The PDK used here is IHP SG13G2 with a modified .lib file: the timing, capacitance and power values were changed, while the .lef, .gds and wire RC files are unchanged. All results below are for the modified .lib, and differ from what the original PDK gives.

--- config.mk ---
export PLATFORM = ihp-sg13g2
export DESIGN_NAME = gated_pulse_counter_flat
export DESIGN_NICKNAME = d
export VERILOG_FILES = /design/src/rtl/gated_pulse_counter_if.sv /design/src/rtl/gated_pulse_counter.sv /design/src/flat_wrapper.sv
export SDC_FILE = /design/constraint.sdc
export NUM_CORES = 1
export LEC_CHECK = 0
export BUFFER_PORTS_ARGS = -buffer_cell sg13g2_buf_2
export CORE_UTILIZATION = 40
export CTS_BUF_LIST = sg13g2_buf_2 sg13g2_buf_4 sg13g2_buf_8
export CTS_CLUSTER_SIZE = 6
export DETAILED_ROUTE_END_ITERATION = 10
export LIB_FILES = /design/modified/sg13g2_stdcell_typ_1p20V_25C.lib
export SKIP_LAST_GASP = 1
export SLEW_MARGIN = 20
export SYNTH_ARGS = -nofsm -noshare
export SYNTH_HDL_FRONTEND = slang
export SYNTH_SLANG_ARGS = --single-unit
--- constraint.sdc ---
create_clock -name clk -period 1.62 [get_ports clk]
set_input_delay 0.162 -clock clk [delete_from_list [all_inputs] [get_ports clk]]
set_output_delay 0.162 -clock clk [all_outputs]
set_load 0.05 [all_outputs]
--- src/rtl/gated_pulse_counter_if.sv ---
// Bus between the pulse counter and its consumer: enable/pulse in, published count out.
interface gated_pulse_counter_if #(
    parameter int unsigned WIDTH = 7
);
    logic             en;
    logic             pulse_in;
    logic [WIDTH-1:0] validCount;
    logic             valid_stb;
    logic             overflow;

    modport master (
        output en,
        output pulse_in,
        input  validCount,
        input  valid_stb,
        input  overflow
    );

    modport slave (
        input  en,
        input  pulse_in,
        output validCount,
        output valid_stb,
        output overflow
    );
endinterface

--- src/rtl/gated_pulse_counter.sv ---
// Counts synchronized rising edges of pulse_in over fixed gate windows and publishes
// each window's (saturating) count atomically with a one-cycle strobe.
module gated_pulse_counter #(
    parameter int unsigned WIDTH       = 7,
    parameter int unsigned GATE_CYCLES = 1000,
    parameter int unsigned SYNC_STAGES = 2
) (
    input  logic                  clk,
    input  logic                  rst_n,
    gated_pulse_counter_if.slave  bus
);

    localparam int unsigned GateW = $clog2(GATE_CYCLES);
    localparam int unsigned ArmW  = $clog2(SYNC_STAGES + 1);
    // Timer also paces ARM, so it must be wide enough for either use.
    localparam int unsigned TmrW  = (GateW > ArmW) ? GateW : ArmW;

    localparam logic [TmrW-1:0]  TmrLast = TmrW'(GATE_CYCLES - 1);
    localparam logic [TmrW-1:0]  ArmLast = TmrW'(SYNC_STAGES);
    localparam logic [WIDTH-1:0] CntMax  = '1;

    typedef enum logic [1:0] {StIdle, StArm, StCount} state_e;

    state_e                 r_state;
    logic [SYNC_STAGES-1:0] r_sync;
    logic                   r_hist;
    logic [WIDTH-1:0]       r_cnt;
    logic [TmrW-1:0]        r_tmr;
    logic                   r_ovf_w;
    logic [WIDTH-1:0]       r_valid_count;
    logic                   r_valid_stb;
    logic                   r_overflow;

    logic                   w_rise;
    logic                   w_cnt_max;
    logic [WIDTH-1:0]       w_cnt_next;
    logic                   w_ovf_next;

    assign w_rise     = r_sync[SYNC_STAGES-1] & ~r_hist;
    assign w_cnt_max  = (r_cnt == CntMax);
    assign w_cnt_next = (w_rise && !w_cnt_max) ? r_cnt + WIDTH'(1) : r_cnt;
    assign w_ovf_next = r_ovf_w | (w_rise & w_cnt_max);

    always_ff @(posedge clk or negedge rst_n) begin
        if (!rst_n) begin
            r_state       <= StIdle;
            r_sync        <= '0;
            r_hist        <= 1'b0;
            r_cnt         <= '0;
            r_tmr         <= '0;
            r_ovf_w       <= 1'b0;
            r_valid_count <= '0;
            r_valid_stb   <= 1'b0;
            r_overflow    <= 1'b0;
        end else begin
            r_sync      <= {r_sync[SYNC_STAGES-2:0], bus.pulse_in};
            r_hist      <= r_sync[SYNC_STAGES-1];
            r_valid_stb <= 1'b0;
            if (!bus.en) begin
                // Disable discards the partial window; published outputs hold.
                r_state <= StIdle;
                r_cnt   <= '0;
                r_tmr   <= '0;
                r_ovf_w <= 1'b0;
            end else begin
                unique case (r_state)
                    StIdle: begin
                        r_state <= StArm;
                        r_cnt   <= '0;
                        r_tmr   <= '0;
                        r_ovf_w <= 1'b0;
                    end
                    StArm: begin
                        if (r_tmr == ArmLast) begin
                            r_state <= StCount;
                            r_tmr   <= '0;
                            r_cnt   <= '0;
                            r_ovf_w <= 1'b0;
                        end else begin
                            r_tmr <= r_tmr + TmrW'(1);
                        end
                    end
                    StCount: begin
                        if (r_tmr == TmrLast) begin
                            // A rise in the terminal cycle belongs to the closing window.
                            r_valid_count <= w_cnt_next;
                            r_overflow    <= w_ovf_next;
                            r_valid_stb   <= 1'b1;
                            r_cnt         <= '0;
                            r_tmr         <= '0;
                            r_ovf_w       <= 1'b0;
                        end else begin
                            r_cnt   <= w_cnt_next;
                            r_ovf_w <= w_ovf_next;
                            r_tmr   <= r_tmr + TmrW'(1);
                        end
                    end
                    default: r_state <= StIdle;
                endcase
            end
        end
    end

    assign bus.validCount = r_valid_count;
    assign bus.valid_stb  = r_valid_stb;
    assign bus.overflow   = r_overflow;

endmodule

--- src/flat_wrapper.sv ---
// flat-port wrapper written by rule: the top's interface ports become plain ports
module gated_pulse_counter_flat 
#(
    parameter int unsigned WIDTH       = 7,
    parameter int unsigned GATE_CYCLES = 1000,
    parameter int unsigned SYNC_STAGES = 2
)
  (clk, rst_n, bus_en, bus_pulse_in, bus_validCount, bus_valid_stb, bus_overflow);
  gated_pulse_counter_if #(.WIDTH(WIDTH)) bus_i ();
  input  logic clk;
  input  logic rst_n;
  input wire logic [$bits(bus_i.en)-1:0] bus_en;
  input wire logic [$bits(bus_i.pulse_in)-1:0] bus_pulse_in;
  output wire logic [$bits(bus_i.validCount)-1:0] bus_validCount;
  output wire logic [$bits(bus_i.valid_stb)-1:0] bus_valid_stb;
  output wire logic [$bits(bus_i.overflow)-1:0] bus_overflow;
  assign bus_i.en = bus_en;
  assign bus_i.pulse_in = bus_pulse_in;
  assign bus_validCount = bus_i.validCount;
  assign bus_valid_stb = bus_i.valid_stb;
  assign bus_overflow = bus_i.overflow;
  gated_pulse_counter #(.WIDTH(WIDTH), .GATE_CYCLES(GATE_CYCLES), .SYNC_STAGES(SYNC_STAGES)) u_core (.clk(clk), .rst_n(rst_n), .bus(bus_i));
endmodule
--- ihp-sg13g2_excerpts/config.mk ---
# Excerpt of ihp-sg13g2/config.mk
# The design's config.mk overrides what is set with ?=.
export DONT_USE_CELLS += \
sg13g2_lgcp_1 \
sg13g2_sighold \
sg13g2_slgcp_1 \
sg13g2_dfrbp_2
export IO_PLACER_V ?= Metal2
export IO_PLACER_H ?= Metal3
export CORE_MARGIN ?= 17.5
export PLACE_DENSITY ?= 0.65
export MIN_ROUTING_LAYER    ?= Metal2
export MAX_ROUTING_LAYER    ?= Metal5
--- ihp-sg13g2_excerpts/tech.lef ---
# Excerpt of ihp-sg13g2/lef/sg13g2_tech.lef
LAYER Metal1
  TYPE ROUTING ;
  DIRECTION HORIZONTAL ;
  PITCH 0.42 ;
  WIDTH 0.16 ;
END Metal1
LAYER Metal2
  TYPE ROUTING ;
  DIRECTION VERTICAL ;
  PITCH 0.48 ;
  WIDTH 0.20 ;
END Metal2
LAYER Metal3
  TYPE ROUTING ;
  DIRECTION HORIZONTAL ;
  PITCH 0.42 ;
  WIDTH 0.20 ;
END Metal3
LAYER Metal4
  TYPE ROUTING ;
  DIRECTION VERTICAL ;
  PITCH 0.48 ;
  WIDTH 0.20 ;
END Metal4
LAYER Metal5
  TYPE ROUTING ;
  DIRECTION HORIZONTAL ;
  PITCH 0.42 ;
  WIDTH 0.20 ;
END Metal5
# Excerpt of ihp-sg13g2/lef/sg13g2_stdcell.lef
SITE CoreSite
  CLASS CORE ;
  SIZE 0.48 BY 3.78 ;
END CoreSite
--- ihp-sg13g2_excerpts/setRC.tcl ---
# Excerpt of ihp-sg13g2/setRC.tcl
# Resistance in kohm and capacitance in pF, per um of wire. Final timing uses extracted values instead.
set_layer_rc -layer Metal2 -resistance 2.53519E-03 -capacitance 1.69121E-04
set_layer_rc -layer Metal3 -resistance 1.54329E-03 -capacitance 1.82832E-04
set_layer_rc -layer Metal4 -resistance 6.31424E-04 -capacitance 1.66454E-04
set_layer_rc -layer Metal5 -resistance 6.84051E-04 -capacitance 8.57431E-05
set_wire_rc -signal -resistance 2.07259E-03 -capacitance 1.73072E-04
set_wire_rc -clock -resistance 2.48603E-03 -capacitance 1.44812E-04
--- ihp-sg13g2_excerpts/modified/cells.lib ---
/* Modified .lib (not the original IHP SG13G2 values) */
/* An excerpt, not the whole library; the values are the modified ones that the flow read. Cells:
   for some kinds of gate, the type with the most total area after synthesis (run 1). Some cells of
   the worst setup path after synthesis (run 1) are included. Some of that path's arcs have their
   delay table, with only the index points near the path's slews and loads. Where several tables fit
   an arc's edges, the slowest sets its delay; tables that set no delay on this path are left out.
   Further tables are examples, with their first few index points only. Other cells, attributes and
   tables are omitted. */
/* /design/modified/sg13g2_stdcell_typ_1p20V_25C.lib (modified) */
library (sg13g2_stdcell_typ_1p20V_25C) {
  delay_model : table_lookup;
  capacitive_load_unit (1,pf);
  leakage_power_unit : "1pW";
  time_unit : "1ns";
  voltage_unit : "1V";
  nom_voltage : 1.2;
  power_lut_template (POWER_7x7ds1) {
    variable_1 : input_transition_time;
    variable_2 : total_output_net_capacitance;
  }
  lu_table_template (TIMING_DELAY_7x7ds1) {
    variable_1 : input_net_transition;
    variable_2 : total_output_net_capacitance;
  }
  power_lut_template (passive_POWER_7x1ds1) {
    variable_1 : input_transition_time;
  }
  cell (sg13g2_a21o_1) {
    area : 12.7008;
    cell_leakage_power : 123.471;
    pin (X) {
      direction : "output";
      function : "((A1*A2)+B1)";
      timing () {
        related_pin : "A1";
        timing_sense : positive_unate;
        timing_type : combinational;
        cell_rise (TIMING_DELAY_7x7ds1) {
          index_1 ("0.0186, 0.0966");
          index_2 ("0.001, 0.0234");
          values ( \
            "0.077538, 0.145402", \
            "0.111977, 0.179961" \
          );
        }
      }
    }
    pin (A1) {
      direction : "input";
      capacitance : 0.00282628;
      rise_capacitance : 0.00281838;
      fall_capacitance : 0.0028342;
    }
    pin (A2) {
      direction : "input";
      capacitance : 0.00291963;
      rise_capacitance : 0.00296545;
      fall_capacitance : 0.00287381;
    }
    pin (B1) {
      direction : "input";
      capacitance : 0.0027369;
      rise_capacitance : 0.0028038;
      fall_capacitance : 0.00267;
    }
  }
  cell (sg13g2_and4_1) {
    area : 14.5152;
    cell_leakage_power : 75.9545;
    pin (X) {
      direction : "output";
      function : "(A*B*C*D)";
      timing () {
        related_pin : "A";
        timing_sense : positive_unate;
        timing_type : combinational;
        cell_rise (TIMING_DELAY_7x7ds1) {
          index_1 ("0.0186, 0.0966, 0.174");
          index_2 ("0.001, 0.0234");
          values ( \
            "0.108094, 0.186817", \
            "0.136667, 0.216042", \
            "0.160004, 0.24025" \
          );
        }
      }
    }
    pin (A) {
      direction : "input";
      capacitance : 0.00168254;
      rise_capacitance : 0.00167304;
      fall_capacitance : 0.00169203;
    }
    pin (B) {
      direction : "input";
      capacitance : 0.00177201;
      rise_capacitance : 0.00179648;
      fall_capacitance : 0.00174753;
    }
    pin (C) {
      direction : "input";
      capacitance : 0.00176874;
      rise_capacitance : 0.00179983;
      fall_capacitance : 0.00173766;
    }
    pin (D) {
      direction : "input";
      capacitance : 0.0017744;
      rise_capacitance : 0.00181218;
      fall_capacitance : 0.0017366;
    }
  }
  cell (sg13g2_buf_1) {
    area : 7.2576;
    cell_leakage_power : 103.698;
    pin (X) {
      direction : "output";
      function : "A";
      timing () {
        related_pin : "A";
        timing_sense : positive_unate;
        timing_type : combinational;
        cell_rise (TIMING_DELAY_7x7ds1) {
          index_1 ("0.0186, 0.0966, 0.174");
          index_2 ("0.001, 0.0234, 0.039");
          values ( \
            "0.0516889, 0.119928, 0.165247", \
            "0.0862933, 0.155197, 0.20059", \
            "0.10794, 0.17761, 0.222917" \
          );
        }
      }
    }
    pin (A) {
      direction : "input";
      capacitance : 0.00219549;
      rise_capacitance : 0.00222395;
      fall_capacitance : 0.00216703;
    }
  }
  cell (sg13g2_dfrbpq_1) {
    area : 48.9888;
    cell_leakage_power : 239.943;
    pin (Q) {
      direction : "output";
      function : "IQ";
      timing () {
        related_pin : "CLK";
        timing_sense : non_unate;
        timing_type : rising_edge;
        cell_rise (TIMING_DELAY_7x7ds1) {
          index_1 ("0.0186, 0.0966");
          index_2 ("0.001, 0.0234");
          values ( \
            "0.173506, 0.245927", \
            "0.21521, 0.288269" \
          );
        }
      }
    }
    pin (CLK) {
      direction : "input";
      capacitance : 0.00246502;
      rise_capacitance : 0.00264272;
      fall_capacitance : 0.00225769;
      internal_power () {
        rise_power (passive_POWER_7x1ds1) {
          index_1 ("0.0186, 0.0966");
          values ( \
            "0.00839557, 0.00810198" \
          );
        }
      }
    }
    pin (D) {
      direction : "input";
      capacitance : 0.00126346;
      rise_capacitance : 0.00125448;
      fall_capacitance : 0.00127245;
    }
    pin (RESET_B) {
      direction : "input";
      capacitance : 0.00452713;
      rise_capacitance : 0.00453597;
      fall_capacitance : 0.00451976;
    }
    ff (IQ,IQN) {
      clear : "RESET_B'";
      clocked_on : "CLK";
      next_state : "D";
    }
  }
  cell (sg13g2_inv_1) {
    area : 5.4432;
    cell_leakage_power : 63.0032;
    pin (Y) {
      direction : "output";
      function : "!(A)";
      timing () {
        related_pin : "A";
        timing_sense : negative_unate;
        timing_type : combinational;
        cell_rise (TIMING_DELAY_7x7ds1) {
          index_1 ("0.0186, 0.0966");
          index_2 ("0.001, 0.0234, 0.039");
          values ( \
            "0.0168631, 0.0696155, 0.105072", \
            "0.0326634, 0.104451, 0.14132" \
          );
        }
      }
    }
    pin (A) {
      direction : "input";
      capacitance : 0.00278143;
      rise_capacitance : 0.00283162;
      fall_capacitance : 0.00273124;
    }
  }
  cell (sg13g2_mux2_1) {
    area : 18.144;
    cell_leakage_power : 150.267;
    pin (X) {
      direction : "output";
      function : "(!S*A0)+(S*A1)";
      timing () {
        related_pin : "A1";
        timing_sense : positive_unate;
        timing_type : combinational;
        cell_fall (TIMING_DELAY_7x7ds1) {
          index_1 ("0.0186, 0.0966, 0.174");
          index_2 ("0.001, 0.0234");
          values ( \
            "0.106693, 0.188945", \
            "0.141543, 0.224881", \
            "0.167969, 0.253645" \
          );
        }
      }
    }
    pin (A0) {
      direction : "input";
      capacitance : 0.00278055;
      rise_capacitance : 0.00282301;
      fall_capacitance : 0.00273808;
    }
    pin (A1) {
      direction : "input";
      capacitance : 0.00288461;
      rise_capacitance : 0.0029269;
      fall_capacitance : 0.00284232;
    }
    pin (S) {
      direction : "input";
      capacitance : 0.00505031;
      rise_capacitance : 0.00509659;
      fall_capacitance : 0.00500403;
    }
  }
  cell (sg13g2_nand2_1) {
    area : 7.2576;
    cell_leakage_power : 45.4975;
    pin (Y) {
      direction : "output";
      function : "!(A*B)";
    }
    pin (A) {
      direction : "input";
      capacitance : 0.00271277;
      rise_capacitance : 0.00275198;
      fall_capacitance : 0.00267357;
    }
    pin (B) {
      direction : "input";
      capacitance : 0.00279943;
      rise_capacitance : 0.00291027;
      fall_capacitance : 0.00268859;
    }
  }
  cell (sg13g2_nand3_1) {
    area : 9.072;
    pin (Y) {
      direction : "output";
      function : "!(A*B*C)";
      timing () {
        related_pin : "B";
        timing_sense : negative_unate;
        timing_type : combinational;
        cell_fall (TIMING_DELAY_7x7ds1) {
          index_1 ("0.0186, 0.0966, 0.174");
          index_2 ("0.001, 0.0234");
          values ( \
            "0.0591794, 0.209394", \
            "0.088024, 0.247602", \
            "0.107045, 0.282618" \
          );
        }
      }
    }
    pin (A) {
      direction : "input";
      capacitance : 0.00270698;
      rise_capacitance : 0.0027408;
      fall_capacitance : 0.00267317;
    }
    pin (B) {
      direction : "input";
      capacitance : 0.00282892;
      rise_capacitance : 0.00292802;
      fall_capacitance : 0.00272983;
    }
    pin (C) {
      direction : "input";
      capacitance : 0.00280042;
      rise_capacitance : 0.00291423;
      fall_capacitance : 0.0026866;
    }
  }
  cell (sg13g2_nor2_1) {
    area : 7.2576;
    cell_leakage_power : 41.4618;
    pin (Y) {
      direction : "output";
      function : "!(A+B)";
      internal_power () {
        related_pin : "B";
        rise_power (POWER_7x7ds1) {
          index_1 ("0.0186, 0.0966, 0.174");
          index_2 ("0.001, 0.0234");
          values ( \
            "0.0015888, 0.00188597", \
            "0.00152947, 0.00170581", \
            "0.00163907, 0.00169008" \
          );
        }
      }
    }
    pin (A) {
      direction : "input";
      capacitance : 0.00310149;
      rise_capacitance : 0.00307242;
      fall_capacitance : 0.00313056;
    }
    pin (B) {
      direction : "input";
      capacitance : 0.00297744;
      rise_capacitance : 0.00305263;
      fall_capacitance : 0.00290225;
    }
  }
  cell (sg13g2_nor3_2) {
    area : 16.3296;
    pin (Y) {
      direction : "output";
      function : "!(A+B+C)";
      timing () {
        related_pin : "B";
        timing_sense : negative_unate;
        timing_type : combinational;
        cell_rise (TIMING_DELAY_7x7ds1) {
          index_1 ("0.0966, 0.174, 0.3294");
          index_2 ("0.001, 0.0468");
          values ( \
            "0.132081, 0.441762", \
            "0.153631, 0.480519", \
            "0.180289, 0.55452" \
          );
        }
      }
    }
    pin (A) {
      direction : "input";
      capacitance : 0.00587488;
      rise_capacitance : 0.00580779;
      fall_capacitance : 0.00594198;
    }
    pin (B) {
      direction : "input";
      capacitance : 0.00586684;
      rise_capacitance : 0.00586515;
      fall_capacitance : 0.00586851;
    }
    pin (C) {
      direction : "input";
      capacitance : 0.00568329;
      rise_capacitance : 0.00585801;
      fall_capacitance : 0.00550855;
    }
  }
  cell (sg13g2_o21ai_1) {
    area : 9.072;
    cell_leakage_power : 121.574;
    pin (Y) {
      direction : "output";
      function : "!((A1+A2)*B1)";
      timing () {
        related_pin : "A1";
        timing_sense : negative_unate;
        timing_type : combinational;
        cell_rise (TIMING_DELAY_7x7ds1) {
          index_1 ("0.0186, 0.0966");
          index_2 ("0.001, 0.0234");
          values ( \
            "0.0568153, 0.190083", \
            "0.0810461, 0.217627" \
          );
        }
      }
    }
    pin (A1) {
      direction : "input";
      capacitance : 0.00256238;
      rise_capacitance : 0.00263278;
      fall_capacitance : 0.00249198;
    }
    pin (A2) {
      direction : "input";
      capacitance : 0.00253886;
      rise_capacitance : 0.00268093;
      fall_capacitance : 0.00239678;
    }
    pin (B1) {
      direction : "input";
      capacitance : 0.00243932;
      rise_capacitance : 0.00250771;
      fall_capacitance : 0.00237093;
    }
  }
  cell (sg13g2_or2_1) {
    area : 9.072;
    cell_leakage_power : 110.299;
    pin (X) {
      direction : "output";
      function : "(A+B)";
      timing () {
        related_pin : "A";
        timing_sense : positive_unate;
        timing_type : combinational;
        cell_rise (TIMING_DELAY_7x7ds1) {
          index_1 ("0.0186, 0.0966, 0.174");
          index_2 ("0.001, 0.0234, 0.039");
          values ( \
            "0.052421, 0.113777, 0.15417", \
            "0.0869833, 0.148826, 0.189268", \
            "0.109272, 0.171924, 0.212327" \
          );
        }
      }
    }
    pin (A) {
      direction : "input";
      capacitance : 0.00185156;
      rise_capacitance : 0.00184448;
      fall_capacitance : 0.00185864;
    }
    pin (B) {
      direction : "input";
      capacitance : 0.00172284;
      rise_capacitance : 0.00176172;
      fall_capacitance : 0.00168395;
    }
  }
  cell (sg13g2_xor2_1) {
    area : 14.5152;
    cell_leakage_power : 120.131;
    pin (X) {
      direction : "output";
      function : "(A^B)";
      timing () {
        related_pin : "B";
        timing_sense : positive_unate;
        timing_type : combinational;
        when : "!A";
        cell_fall (TIMING_DELAY_7x7ds1) {
          index_1 ("0.0966, 0.174");
          index_2 ("0.001, 0.0234");
          values ( \
            "0.140222, 0.218167", \
            "0.166791, 0.246698" \
          );
        }
      }
      internal_power () {
        related_pin : "B";
        rise_power (POWER_7x7ds1) {
          index_1 ("0.0186, 0.0966");
          index_2 ("0.001, 0.0234");
          values ( \
            "0.00734733, 0.00691441", \
            "0.00662679, 0.00656939" \
          );
        }
      }
    }
    pin (A) {
      direction : "input";
      capacitance : 0.00465367;
      rise_capacitance : 0.00470906;
      fall_capacitance : 0.00459827;
    }
    pin (B) {
      direction : "input";
      capacitance : 0.00415984;
      rise_capacitance : 0.00422558;
      fall_capacitance : 0.0040941;
    }
  }
}
# results with the modified .lib
# Yosys cells after proc, flatten, opt, wreduce, memory -nomap -nowiden
# Cells that the tools add are included.
# Widths: inputs -> output; s select.
[op_classes]
add_sub_neg = 2
mul = 0
div = 0
magnitude_cmp = 0
n_eq_ne = 8
n_shift = 0
muxes = 19
bitwise = 4
reduce_logical = 6
[ops]
columns = ["op", "count"]
rows = [
  ["$mux 10", 3],
  ["$pmux 10 s3", 1],
  ["$mux 7", 4],
  ["$pmux 7 s3", 1],
  ["$add 10x1->10 const B", 1],
  ["$eq 10x10->1 const B", 1],
  ["$eq 10x2->1 const B", 1],
  ["$add 7x1->7 const B", 1],
  ["$eq 7x7->1 const B", 1],
  ["$mux 1", 6],
  ["$pmux 2 s3", 1],
  ["$mux 2", 2],
  ["$ne 4x1->1 const B", 1],
  ["$reduce_and 2->1", 2],
  ["$ne 3x2->1 const B", 1],
  ["$pmux 1 s3", 1],
  ["$reduce_and 3->1", 1],
  ["$and 1x1->1", 2],
  ["$eq 2x1->1 const B", 1],
  ["$eq 2x2->1 const B", 1],
  ["$logic_not 2->1", 1],
  ["$ne 2x2->1 const B", 1],
  ["$logic_and 1x1->1", 1],
  ["$logic_not 1->1", 1],
  ["other kinds (2)", 2],
]
[totals]
reg_bits = 32
latch_bits = 0
ramBits = 0
rom_bits = 0
inputBits = 4
out_inout_bits = 9
wordCells = 48
memories = 0

# Depth between registers and ports, before layout
# Gate-level depths: netlist (run 1).
[logic_depth]
ltp_word = 7
ltp_mapped = 7
depth_no_buf = 5

# Worst setup path after synthesis (run 1)
# No wires, ideal clock.
[synth_path]
kind = "register to register"
start = "register u_core.r_cnt[3]"
end = "register u_core.r_valid_count[1] (netlist: u_core.bus.validCount[1])"
setup_ns = 0.139
arrival_ns = 1.055
required_time_ns = 1.481
setup_slack_ns = 0.426
stages_incl_launch_ff = 6
n_path_buf = 0
synth_period_minus_slack_ns = 1.194
cell_sequence = "dfrbpq_1 > nand3_1 > nor3_2 > nor3_1 > xor2_1 > mux2_1"
[synth_via]
elab_chain_cells = 4
[synth_lines]
columns = ["item", "line", "rtl"]
rows = [
  ["start: declaration", "gated_pulse_counter.sv:27", "logic [WIDTH-1:0] r_cnt;"],
  ["start signal: assignment", "gated_pulse_counter.sv:93", "r_cnt <= w_cnt_next;"],
  ["$eq 7x7->1", "gated_pulse_counter.sv:40", "assign w_cnt_max = (r_cnt == CntMax);"],
  ["$logic_not 1->1", "gated_pulse_counter.sv:41", "assign w_cnt_next = (w_rise && !w_cnt_max) ? r_cnt + WIDTH'(1) : r_cnt;"],
  ["$logic_and 1x1->1", "gated_pulse_counter.sv:41", ""],
  ["$mux 7", "gated_pulse_counter.sv:41", ""],
  ["end signal: assignment", "gated_pulse_counter.sv:86", "r_valid_count <= w_cnt_next;"],
  ["end: declaration", "gated_pulse_counter.sv:30", "logic [WIDTH-1:0] r_valid_count;"],
]
# No other way between the ends.
# A chain may end at the register's enable or synchronous reset.

# Final worst setup path (run 1)
[layout_path]
start = "register u_core.r_cnt[3]"
end = "register u_core.r_valid_count[3] (netlist: u_core.bus.validCount[3])"
[layout_via]
elab_chain_cells = 4
elab_cells_between_ends = 5
cone_classes = "add/sub (1); eq/ne (1); mux (1); reduce/logical (2)"
[layout_lines]
columns = ["item", "line"]
rows = [
  ["parallel branches: the longest is 3 deep, another holds $add 7x1->7", "-"],
  ["$mux 7 (*)", "gated_pulse_counter.sv:41"],
]
# Every way passes the cells marked *.

# The excerpt's cells in the synthesized netlist (run 1)
[synth_cell_usage]
columns = ["cell", "count", "area_um2"]
rows = [
  ["dfrbpq_1", 32, 1567.6],
  ["nor2_1", 23, 166.9],
  ["xor2_1", 10, 145.2],
  ["mux2_1", 7, 127.0],
  ["a21o_1", 8, 101.6],
  ["nand2_1", 13, 94.3],
  ["o21ai_1", 10, 90.7],
  ["nand3_1", 7, 63.5],
  ["and4_1", 4, 58.1],
  ["buf_1", 5, 36.3],
  ["inv_1", 6, 32.7],
  ["or2_1", 3, 27.2],
  ["nor3_2", 1, 16.3],
  ["types not in the excerpt (11)", 33, 335.6],
  ["all cells", 162, 2863.1],
]

# Worst setup path after synthesis (run 1), arc by arc
# No wires, ideal clock.
[synth_path_start]
kind = "register to register"
launch_clock_arrival_ns = 0.0000
[synth_arcs]
columns = ["cell", "pins", "edges", "in_slew_ns", "fanout", "output_load_pF", "cell_delay_ns"]
rows = [
  ["dfrbpq_1", "CLK -> Q", "rise -> rise", 0.0000, 5, 0.0164, 0.2133],
  ["nand3_1", "B -> Y", "rise -> fall", 0.0847, 3, 0.0115, 0.1581],
  ["nor3_2", "B -> Y", "fall -> rise", 0.1373, 6, 0.0182, 0.2631],
  ["nor3_1", "C -> Y", "rise -> fall", 0.2325, 2, 0.0065, 0.1361],
  ["xor2_1", "B -> X", "fall -> fall", 0.0991, 1, 0.0028, 0.1475],
  ["mux2_1", "A1 -> X", "fall -> fall", 0.0852, 1, 0.0013, 0.1374],
]
[synth_path_end]
arrival_ns = 1.0554
required_time_ns = 1.4814
setup_slack_ns = 0.4260

# results with the modified .lib
==> impl_results.md, run 1 <==
- Outcome: completed
- Clk buf depth: 2
- Arr. time, crit path: 1.51 ns
- P_leak: 190 nW
- Postcts setup bufs: 0
- Fin util: 44.5%
- Max FO, Critical Path: 6
- Vias in the first global route: 1218
- Worst setup SP type: flip-flop
- Hold_sp: bus_pulse_in
- Num CTS Buffers: 9
- Final-report max-slew violation count: 0
- Die X: 120 um
- Routed WL: 4.21 mm
- Port buffer count: 12
- Num ports: 13
- Critical R2R Launch: u_core.r_cnt[3]$_DFFE_PN0P_
- FF-to-FF End: u_core.bus.validCount[3]$_DFFE_PN0P_
- Core ar.: 6990 um2
- GRT overflow: 0
- WS Path Type: flip-flop to flip-flop
- First-pass GRT wire length: 7.25 mm
- Clk Latency, worst-skew pair: 0.23 ns
- R2R cell count: 5
- Synth Instances: 162
- Flops & latches, synth: 32
- Hold buffer count at CTS: 0
- RSZ-0062 raised after global routing: false
- Hold Vio Cnt, Final: 0
- Worst setup EP type: flip-flop
- Clock sinks: 32
- Predominant post-synthesis flop cell: dfrbpq_1
- Filler cell count in the final layout: 424
- Row count: 22
- Final ANT Viol Nets: 0
- Via count: 1210
- Hold Path Stages: 1
- Final clock period utilization by the worst path: 86.9%
- Combinational Power Share: 4.2%
- Pre-Repair DR Iteration Count: 4
- Initial Util: 41.0%
- Post-synthesis cell area: 2860 um2
- H-tree depth: 3
- Worst slew margin: 84.5%
- Final #Nets: 190
- Die Area: 14300 um2
- Hpwl dp: 3.18 mm
- Power Density: 390 nW/um2
- Layout cell share with drive strength beyond 1: 12.5%
- Root cell of the clock tree: buf_4
- DP Area: 2980 um2
- WL per Instance: 22.9 um
- MaxCap Viol Count: 0
- Max-fanout violation count: 0
- Hold WS: 0.0306 ns
- Final setup fails: 0
- Largest net degree at the start of global routing: 9
- Register clock-pin slew on the reported worst setup and hold paths: 0.04 ns
- Sw frac: 17.4%
- Area grow syn2layout: 8.49%
- Netlist cell types: 24
- Commonest non-fill, non-tap cell in the layout: dfrbpq_1
- All-Layer GR Usage: 4.70%
- Final min period: 1.41 ns
- Reg2Reg Setup Slack: 0.21 ns
- # diodes: 0
- Total power: 1.21 mW
- YS warnings: 1
- Class of the worst hold path: input port to flip-flop
- DRC viols: 0
- Most frequent cells in the layout: dfrbpq_1 (32), nor2_1 (23), nand2_1 (13), buf_2 (13)
- Sw power: 0.211 mW
- Seq pwr share: 68.2%
- Syn nets: 166
- Clock power share: 27.5%
- Worst-Margin Slew: 0.389 ns
- Max Fclk: 710 MHz
- Int Power: 1.00 mW
- Die Ht: 120 um
- Tapcells: 0
- Skew final: 0.00468 ns
- Req. time, crit path: 1.72 ns
- Sink of the worst hold path: u_core.r_sync[0]$_DFF_PN0_
- CTS tree: done
- Syn avg cell area: 17.7 um2
- DR iter-0 viols: 65
- Layout Cell Area excl Fill: 3110 um2
- Post-CTS resize count: 0
- Initial antenna violation count: 0
- Drt via density: 6.58
- Peak VDD IR: 0.00209 V
- Placer Congestion: 0.463
- Setup TNS: 0 ns
- Register area share after synthesis: 54.8%
==> cells by family after synthesis <==
family                 share of synthesized area [%]
AND/OR/NAND/NOR                                 21.5
flip-flops                                      54.8
XOR/XNOR                                        6.59
buffers and inverters                           3.36
multiplexers                                    4.44
AO/OA/AOI/OAI                                   9.31
==> layout make-up <==
class                           instances  area [um2]  area share [%]
Sequential cell                        32        1570            50.5
Multi-Input combinational cell        116        1200            38.6
Timing Repair Buffer                   21         176            5.67
Clock buffer                            9         131            4.21
Inverter                                6        32.7            1.05
==> sequential cells by signal, summed over array words and instances (netlist names) <==
register and count:
u_core.bus.overflow 1, u_core.bus.validCount 7, u_core.bus.valid_stb 1, u_core.r_cnt 7, u_core.r_hist 1, u_core.r_ovf_w 1, u_core.r_state 2, u_core.r_sync 2
u_core.r_tmr 10
==> cells in the mapped netlist (2+ instances only) <==
cell	instances	area [um2]
a21o_1	8	102
a21oi_1	7	63.5
and4_1	4	58.1
buf_1	5	36.3
buf_2	3	27.2
dfrbpq_1	32	1570
inv_1	6	32.7
mux2_1	7	127
nand2_1	13	94.3
nand2b_1	4	36.3
nand3_1	7	63.5
nand4_1	2	21.8
nor2_1	23	167
nor3_1	4	36.3
nor4_1	6	65.3
o21ai_1	10	90.7
or2_1	3	27.2
xnor2_1	3	43.5
xor2_1	10	145
==> worst max path at each step <==
stage,slack (ns),cells after the start,end,startpoint
after floorplan,0.43,5,u_core.bus.validCount[1]$_DFFE_PN0P_,u_core.r_cnt[3]$_DFFE_PN0P_
after global placement,0.26,5,u_core.bus.overflow$_DFFE_PN0P_,u_core.r_tmr[0]$_DFFE_PN0P_
after detailed placement,0.21,5,u_core.bus.validCount[2]$_DFFE_PN0P_,u_core.r_tmr[0]$_DFFE_PN0P_
after CTS,0.20,5,u_core.bus.overflow$_DFFE_PN0P_,u_core.r_tmr[0]$_DFFE_PN0P_
after global routing,0.06,5,u_core.bus.validCount[4]$_DFFE_PN0P_,u_core.r_cnt[3]$_DFFE_PN0P_
final,0.21,5,u_core.bus.validCount[3]$_DFFE_PN0P_,u_core.r_cnt[3]$_DFFE_PN0P_
==> power by group through the flow <==
stage | registers, mW | logic, mW | clock network [mW]
after floorplan | 0.836 | 0.0286 | 0
after global placement | 0.835 | 0.0502 | 0
after detailed placement | 0.835 | 0.0514 | 0
after CTS | 0.826 | 0.0516 | 0.347
after global routing | 0.827 | 0.0593 | 0.391
final | 0.827 | 0.0514 | 0.333
==> critical path, cell delays in order (launching register included) <==
cell,delay (ns)
dfrbpq_1,0.26
nand3_1,0.19
nor3_2,0.32
nor3_1,0.20
xor2_1,0.16
mux2_1,0.15
==> routing by layer <==
layer / GRT usage, % / vias to the layer above / part of all wire, % / wire length [um]
Metal1: - / 626 / - / -
Metal2: 12.1 / 556 / 52 / 2200
Metal3: 7.30 / 28 / 45 / 1880
Metal4: 0 / 0 / 2.9 / 120
Metal5: 0 / - / 0 / 0
==> per-stage QoR <==
| stage | setup WS [ns] | std cells |
|---|---|---|
| after floorplan | 0.426 | 162 |
| after global placement | 0.264 | 175 |
| after detailed placement | 0.206 | 175 |
| after CTS | 0.199 | 184 |
| after global routing | 0.0572 | 184 |
| final | 0.212 | 184 |
No activity file was read; power rests on OpenSTA's default activity.
==> run 2, diff against run 1 <==
GPL_TIMING_DRIVEN = 0   (was unset)
# results with the modified .lib
==> run 2 against run 1 <==
  * Setup slack worse by 0.040 ns
  * Core utilization rose by 1.0 points
  * Cell count is 4.3% higher
  * Fmax fell by 2.7%
  * Register-to-register slack worse by 0.04 ns
  * Clock power about the same
  * Via count is 0.99% lower
  * Critical path type unchanged
==> impl_results.md, run 2 (synthesized netlist as in run 1, its figures left out) <==
- Register area: 1570 um2 (unchanged)
- Num CTS Buffers: 9 (unchanged)
- Crit-path max cell delay: 0.26 ns (-0.06 ns)
- Worst setup SP type: flip-flop
- Clk Latency, worst-skew pair: 0.23 ns (about the same)
- Worst-Margin Slew: 0.359 ns (-0.0296 ns)
- Tapcells: 0 (unchanged)
- Die X: 120 um (unchanged)
- Drt via density: 6.24 (-5.1%)
- DRC viols: 0 (unchanged)
- Layout cell share with drive strength beyond 1: 13.0% (+0.52 points)
- DP Area: 3030 um2 (+1.8%)
- Req. time, crit path: 1.71 ns (about the same)
- Peak VDD IR: 0.00243 V (+16%)
- Total power: 1.22 mW (+0.40%)
- Final min period: 1.45 ns (+0.0396 ns)
- Hold_sp: bus_en
- All-Layer GR Usage: 4.85% (+0.15 points)
- Worst setup EP type: flip-flop
- Final clock period utilization by the worst path: 89.4% (+2.4 points)
- DR iter-0 viols: 45 (-31%)
- Die Ht: 120 um (unchanged)
- Class of the worst hold path: input port to flip-flop
- H-tree depth: 3 (unchanged)
- Max FO, Critical Path: 8 (+2)
- RSZ-0062 raised after global routing: false
- Clock sinks: 32 (unchanged)
- First-pass GRT wire length: 7.43 mm (+2.5%)
- Outcome: completed
- Post-CTS resize count: 0 (unchanged)
- Final-report max-slew violation count: 0 (unchanged)
- Sw power: 0.214 mW (+1.5%)
- Hold Vio Cnt, Final: 0 (unchanged)
- Most frequent cells in the layout: dfrbpq_1 (32), nor2_1 (23), buf_2 (15)
- Num ports: 13 (unchanged)
- Crit-path most repeated cell: buf_1
- Skew final: 0.00591 ns (+0.00123 ns)
- Row count: 22 (unchanged)
- Max reg flops: 10 (unchanged)
- Hold WS: 0.129 ns (+0.0985 ns)
- CTS tree: done
- Pre-Repair DR Iteration Count: 4 (unchanged)
- Clk buf depth: 2 (unchanged)
- P_leak: 190 nW (+0.16%)
- Die Area: 14300 um2 (unchanged)
- Combinational Power Share: 4.5% (+0.3 points)
- Max-fanout violation count: 0 (unchanged)
- Area of the multi-input gates: 1200 um2 (unchanged)
- Setup TNS: 0 ns (unchanged)
- Layout Cell Area excl Fill: 3180 um2 (+2.3%)
- CP delay by family, top: buffers and inverters
- Via count: 1198 (-0.99%)
- WS Path Type: flip-flop to flip-flop
- Placer Congestion: 0.455 (-1.7%)
- Metal4 WL: 93 um (-23%)
- Max Fclk: 691 MHz (-2.7%)
- MaxCap Viol Count: 0 (unchanged)
- Root cell of the clock tree: buf_4
- Int Power: 1.00 mW (+0.18%)
- # diodes: 0 (unchanged)
- Port buffer count: 12 (unchanged)
- Fin util: 45.5% (+1.0 points)
- Clock power share: 27.5% (about the same)
- Filler cell count in the final layout: 410 (-3.3%)
- Final ANT Viol Nets: 0 (unchanged)
- Metal3 WL: 1.89 mm (+0.32%)
- Arr. time, crit path: 1.54 ns (+0.03 ns)
- Worst slew margin: 85.7% (+1.2 points)
- Initial antenna violation count: 0 (unchanged)
- CP bufs+invs: 3 (+3)
- Metal2 WL: 2.45 mm (+11%)
- GRT overflow: 0 (unchanged)
- Crit-path slowest cell: dfrbpq_1
- Commonest non-fill, non-tap cell in the layout: dfrbpq_1
- Core ar.: 6990 um2 (unchanged)
- Top reg by flops: u_core.r_tmr
- Vias in the first global route: 1230 (+0.99%)
- Power Density: 383 nW/um2 (-1.8%)
- Largest net degree at the start of global routing: 9 (unchanged)
- Crit path cell chain: and3_1, buf_1, nand4_1, nor2_1, buf_2, buf_1, mux2_1
- Critical R2R Launch: u_core.r_tmr[0]$_DFFE_PN0P_
- Area grow syn2layout: 11.0%
- Final #Nets: 198 (+4.2%)
- Worst setup path start: u_core.r_tmr[0]$_DFFE_PN0P_
- Routed WL: 4.43 mm (+5.3%)
- Initial Util: 41.0% (unchanged)
- Register clock-pin slew on the reported worst setup and hold paths: 0.04 ns (about the same)
- Seq pwr share: 67.9% (-0.3 points)
- Hpwl dp: 3.32 mm (+4.4%)
- Final setup fails: 0 (unchanged)
- WL per Instance: 23.1 um (+0.94%)
- Sw frac: 17.6% (+0.19 points)
run 2: timing repair:
item                                   CTS  global route
setup buffers                            0             0
hold buffers                             0             1
endpoints found under the hold margin    0             1
run 2: metrics by stage:
stage / setup slack (ns) / instances
2_1_floorplan: 0.426 / 162
3_3_place_gp: 0.264 / 174
3_5_place_dp: 0.170 / 182
4_1_cts: 0.150 / 191
5_1_grt: 0.0362 / 192
6_report: 0.172 / 192
run 2: power groups by stage:
stage | Combinational (mW) | Clock [mW] | Sequential [mW]
after floorplan | 0.0286 | 0 | 0.836
after global placement | 0.0481 | 0 | 0.835
after detailed placement | 0.0542 | 0 | 0.835
after CTS | 0.0544 | 0.348 | 0.826
after global routing | 0.0627 | 0.380 | 0.826
final | 0.0551 | 0.335 | 0.826
run 2: layout make-up:
type | count | share of cell area (%)
Multi-Input combinational cell | 116 | 37.7
Inverter | 6 | 1.03
Clock buffer | 9 | 4.11
Sequential cell | 32 | 49.3
Timing Repair Buffer | 21 | 5.77
Buffer | 8 | 2.00
run 2: per-layer routing:
layer	GRT usage (%)	part of all wire (%)
Metal2	12.7	55
Metal4	0	2.1
Metal3	7.35	43
Metal5	0	0
run 2: worst reg2reg max path: stages (launching register included):
cell      delay (ns)
dfrbpq_1        0.26
and3_1          0.13
buf_1           0.11
nand4_1         0.14
nor2_1          0.11
buf_2           0.12
buf_1           0.21
mux2_1          0.23
run 2: path summary, 6_finish.rpt:
check	to	slack, ns	cells after the start
setup / recovery	u_core.bus.validCount[5]$_DFFE_PN0P_	0.17	7
hold / removal	u_core.r_state[0]$_DFFE_PN0P_	0.13	3
setup reg to reg	u_core.bus.validCount[5]$_DFFE_PN0P_	0.17	7
hold reg to reg	u_core.r_sync[1]$_DFF_PN0_	0.22	0
max in group asynchronous	u_core.r_tmr[7]$_DFFE_PN0P_	1.04	3
min in group asynchronous	u_core.r_ovf_w$_DFFE_PN0P_	0.27	2
==> run 3, diff against run 2 <==
CORE_MARGIN = 22   (was unset)
clock period = 1.45 ns   (was 1.62 ns; I/O delays follow)
# results with the modified .lib
==> run 3 against run 2 <==
  * Wire length shrank 0.14%
  * Fmax increased by 4.0%
  * Setup slack got worse by 0.11 ns
  * Non-clock buffer count up 2
  * Core utilization is 0.41 points higher
  * Sequential share of layout area decreased by 0.67 points
  * Clock skew about the same
==> impl_results.md, run 3 (synthesized netlist as in run 1, its figures left out) <==
- Initial Util: 40.8% (-0.23 points)
- Layout cell share with drive strength beyond 1: 16.5% (+3.5 points)
- Drt via density: 6.29 (+0.79%)
- Final clock period utilization by the worst path: 96.0% (+6.6 points)
- # diodes: 0 (unchanged)
- P_leak: 188 nW (-0.87%)
- Num ports: 13 (unchanged)
- Register clock-pin slew on the reported worst setup and hold paths: 0.04 ns (about the same)
- Worst slew margin: 89.5% (+3.9 points)
- WS Path Type: flip-flop to flip-flop
- Worst setup EP type: flip-flop
- Commonest non-fill, non-tap cell in the layout: dfrbpq_1
- Hold WS: 0.113 ns (-0.0162 ns)
- Layout Cells excl Fill: 194 (+1.0%)
- Max-fanout violation count: 0 (unchanged)
- Root cell of the clock tree: buf_4
- Max FO, Critical Path: 5 (-3)
- Reg2Reg Setup Slack: 0.06 ns (-0.11 ns)
- DRC viols: 0 (unchanged)
- Clk Latency, worst-skew pair: 0.23 ns (about the same)
- DP Area: 3030 um2 (unchanged)
- Hold Vio Cnt, Final: 0 (unchanged)
- Outcome: completed
- Fin util: 45.9% (+0.41 points)
- Vias in the first global route: 1295 (+5.3%)
- Final min period: 1.39 ns (-0.0558 ns)
- Layout Cell Area excl Fill: 3220 um2 (+1.5%)
- Final setup fails: 0 (unchanged)
- CP delay by family, top: simple AND/OR/NAND/NOR gates
- Peak VDD IR: 0.00278 V (+14%)
- MaxCap Viol Count: 0 (unchanged)
- Crit-path max cell delay: 0.26 ns (about the same)
- Pre-Repair DR Iteration Count: 4 (unchanged)
- Port buffer count: 12 (unchanged)
- Final #Nets: 200 (+1.0%)
- Max reg flops: 10 (unchanged)
- All-Layer GR Usage: 4.05% (-0.80 points)
- Class of the worst hold path: input port to flip-flop
- Initial antenna violation count: 0 (unchanged)
- Arr. time, crit path: 1.48 ns (-0.06 ns)
- Area grow syn2layout: 12.6%
- Most frequent cells in the layout: dfrbpq_1 (31), nor2_1 (23), buf_2 (18)
- Worst-Margin Slew: 0.263 ns (-0.0966 ns)
- Hpwl dp: 3.22 mm (-2.9%)
- Critical R2R Launch: u_core.r_cnt[2]$_DFFE_PN0P_
- Clk buf depth: 2 (unchanged)
- Die Ht: 129 um (+7.5%)
- Worst setup path start: u_core.r_cnt[2]$_DFFE_PN0P_
- Placed insts: 182 (unchanged)
- Routed WL: 4.42 mm (-0.14%)
- DR iter-0 viols: 33 (-27%)
- Via count: 1220 (+1.8%)
- Skew final: 0.00629 ns (+0.000381 ns)
- Clock sinks: 32 (unchanged)
- CTS tree: done
- WL per Instance: 22.8 um (-1.2%)
- Largest net degree at the start of global routing: 9 (unchanged)
- Req. time, crit path: 1.54 ns (-0.17 ns)
- GRT overflow: 0 (unchanged)
- CP bufs+invs: 2 (-1)
- Crit path cell chain: nand3_1, nor3_2, buf_2, buf_1, nor2_1, xnor2_1, mux2_1
- Worst setup SP type: flip-flop
- Power Density: 419 nW/um2 (+9.4%)
- H-tree depth: 3 (unchanged)
- Final-report max-slew violation count: 0 (unchanged)
- Final ANT Viol Nets: 0 (unchanged)
- First-pass GRT wire length: 7.19 mm (-3.3%)
- Tapcells: 0 (unchanged)
- Placer Congestion: 0.473 (+3.9%)
- Core ar.: 7030 um2 (+0.57%)
- Crit-path slowest cell: dfrbpq_1
- Hold_sp: bus_en
- Die X: 129 um (+7.5%)
- Die Area: 16500 um2 (+16%)
- Num CTS Buffers: 9 (unchanged)
- Max Fclk: 718 MHz (+4.0%)
- Row count: 22 (unchanged)
- Top reg by flops: u_core.r_tmr
[run 3: cell count changes in the layout (fill, tap and decap cells not counted), sizes merged]
cell	change
buf	+2
[run 3: per-stage QoR]
stage               worst slack, ns  total power, mW  setup TNS (ns)
global route                -0.0183             1.41         -0.0559
finish                       0.0579             1.35               0
CTS                          0.0416             1.37               0
detailed placement          -0.0132            0.993         -0.0527
global placement             0.0866            0.987               0
floorplan                     0.256            0.966               0
[run 3: tightest hold or removal path: cells and delay by family]
family                 cells  cell delay [ns]
AO/OA/AOI/OAI              1             0.03
buffers and inverters      1             0.08
AND/OR/NAND/NOR            1             0.04
[run 3: cell type report]
cell class / instances / area [um2]
Multi-Input combinational cell: 116 / 1220
Clock buffer: 9 / 131
Timing Repair Buffer: 23 / 210
Sequential cell: 32 / 1570
Buffer: 8 / 63.5
Fill cell: 413 / 3800
Inverter: 6 / 32.7
[run 3: what timing repair did]
item                                    CTS  global route
pin swaps                                 0             1
endpoints found under the setup margin    7            14
gates resized for setup                   1             6
setup buffers                             0             2
hold endpoints to repair                  1             0
hold buffers                              1             0
[run 3: routing by layer]
layer   vias up  routed length, um  track usage [%]  share of wire, %
Metal2      548               2370             10.4                54
Metal1      646                  -                -                 -
Metal5        -                 12                0              0.27
Metal3       24               1910             6.29                43
Metal4        2                133                0               3.0
[run 3: final timing paths]
check                                                       end  depth (start not counted)
max                        u_core.bus.validCount[2]$_DFFE_PN0P_                          7
min                               u_core.r_state[0]$_DFFE_PN0P_                          3
max reg2reg                u_core.bus.validCount[2]$_DFFE_PN0P_                          7
min reg2reg                          u_core.r_sync[1]$_DFF_PN0_                          0
max in group asynchronous  u_core.bus.validCount[4]$_DFFE_PN0P_                          4
min in group asynchronous           u_core.r_cnt[4]$_DFFE_PN0P_                          2
[run 3: report_power, final]
part / switching (mW) / internal, mW / total, mW
sequential: 0.00739 / 0.917 / 0.924
clock: 0.181 / 0.183 / 0.364
combinational: 0.0413 / 0.0206 / 0.0620
total: 0.230 / 1.12 / 1.35
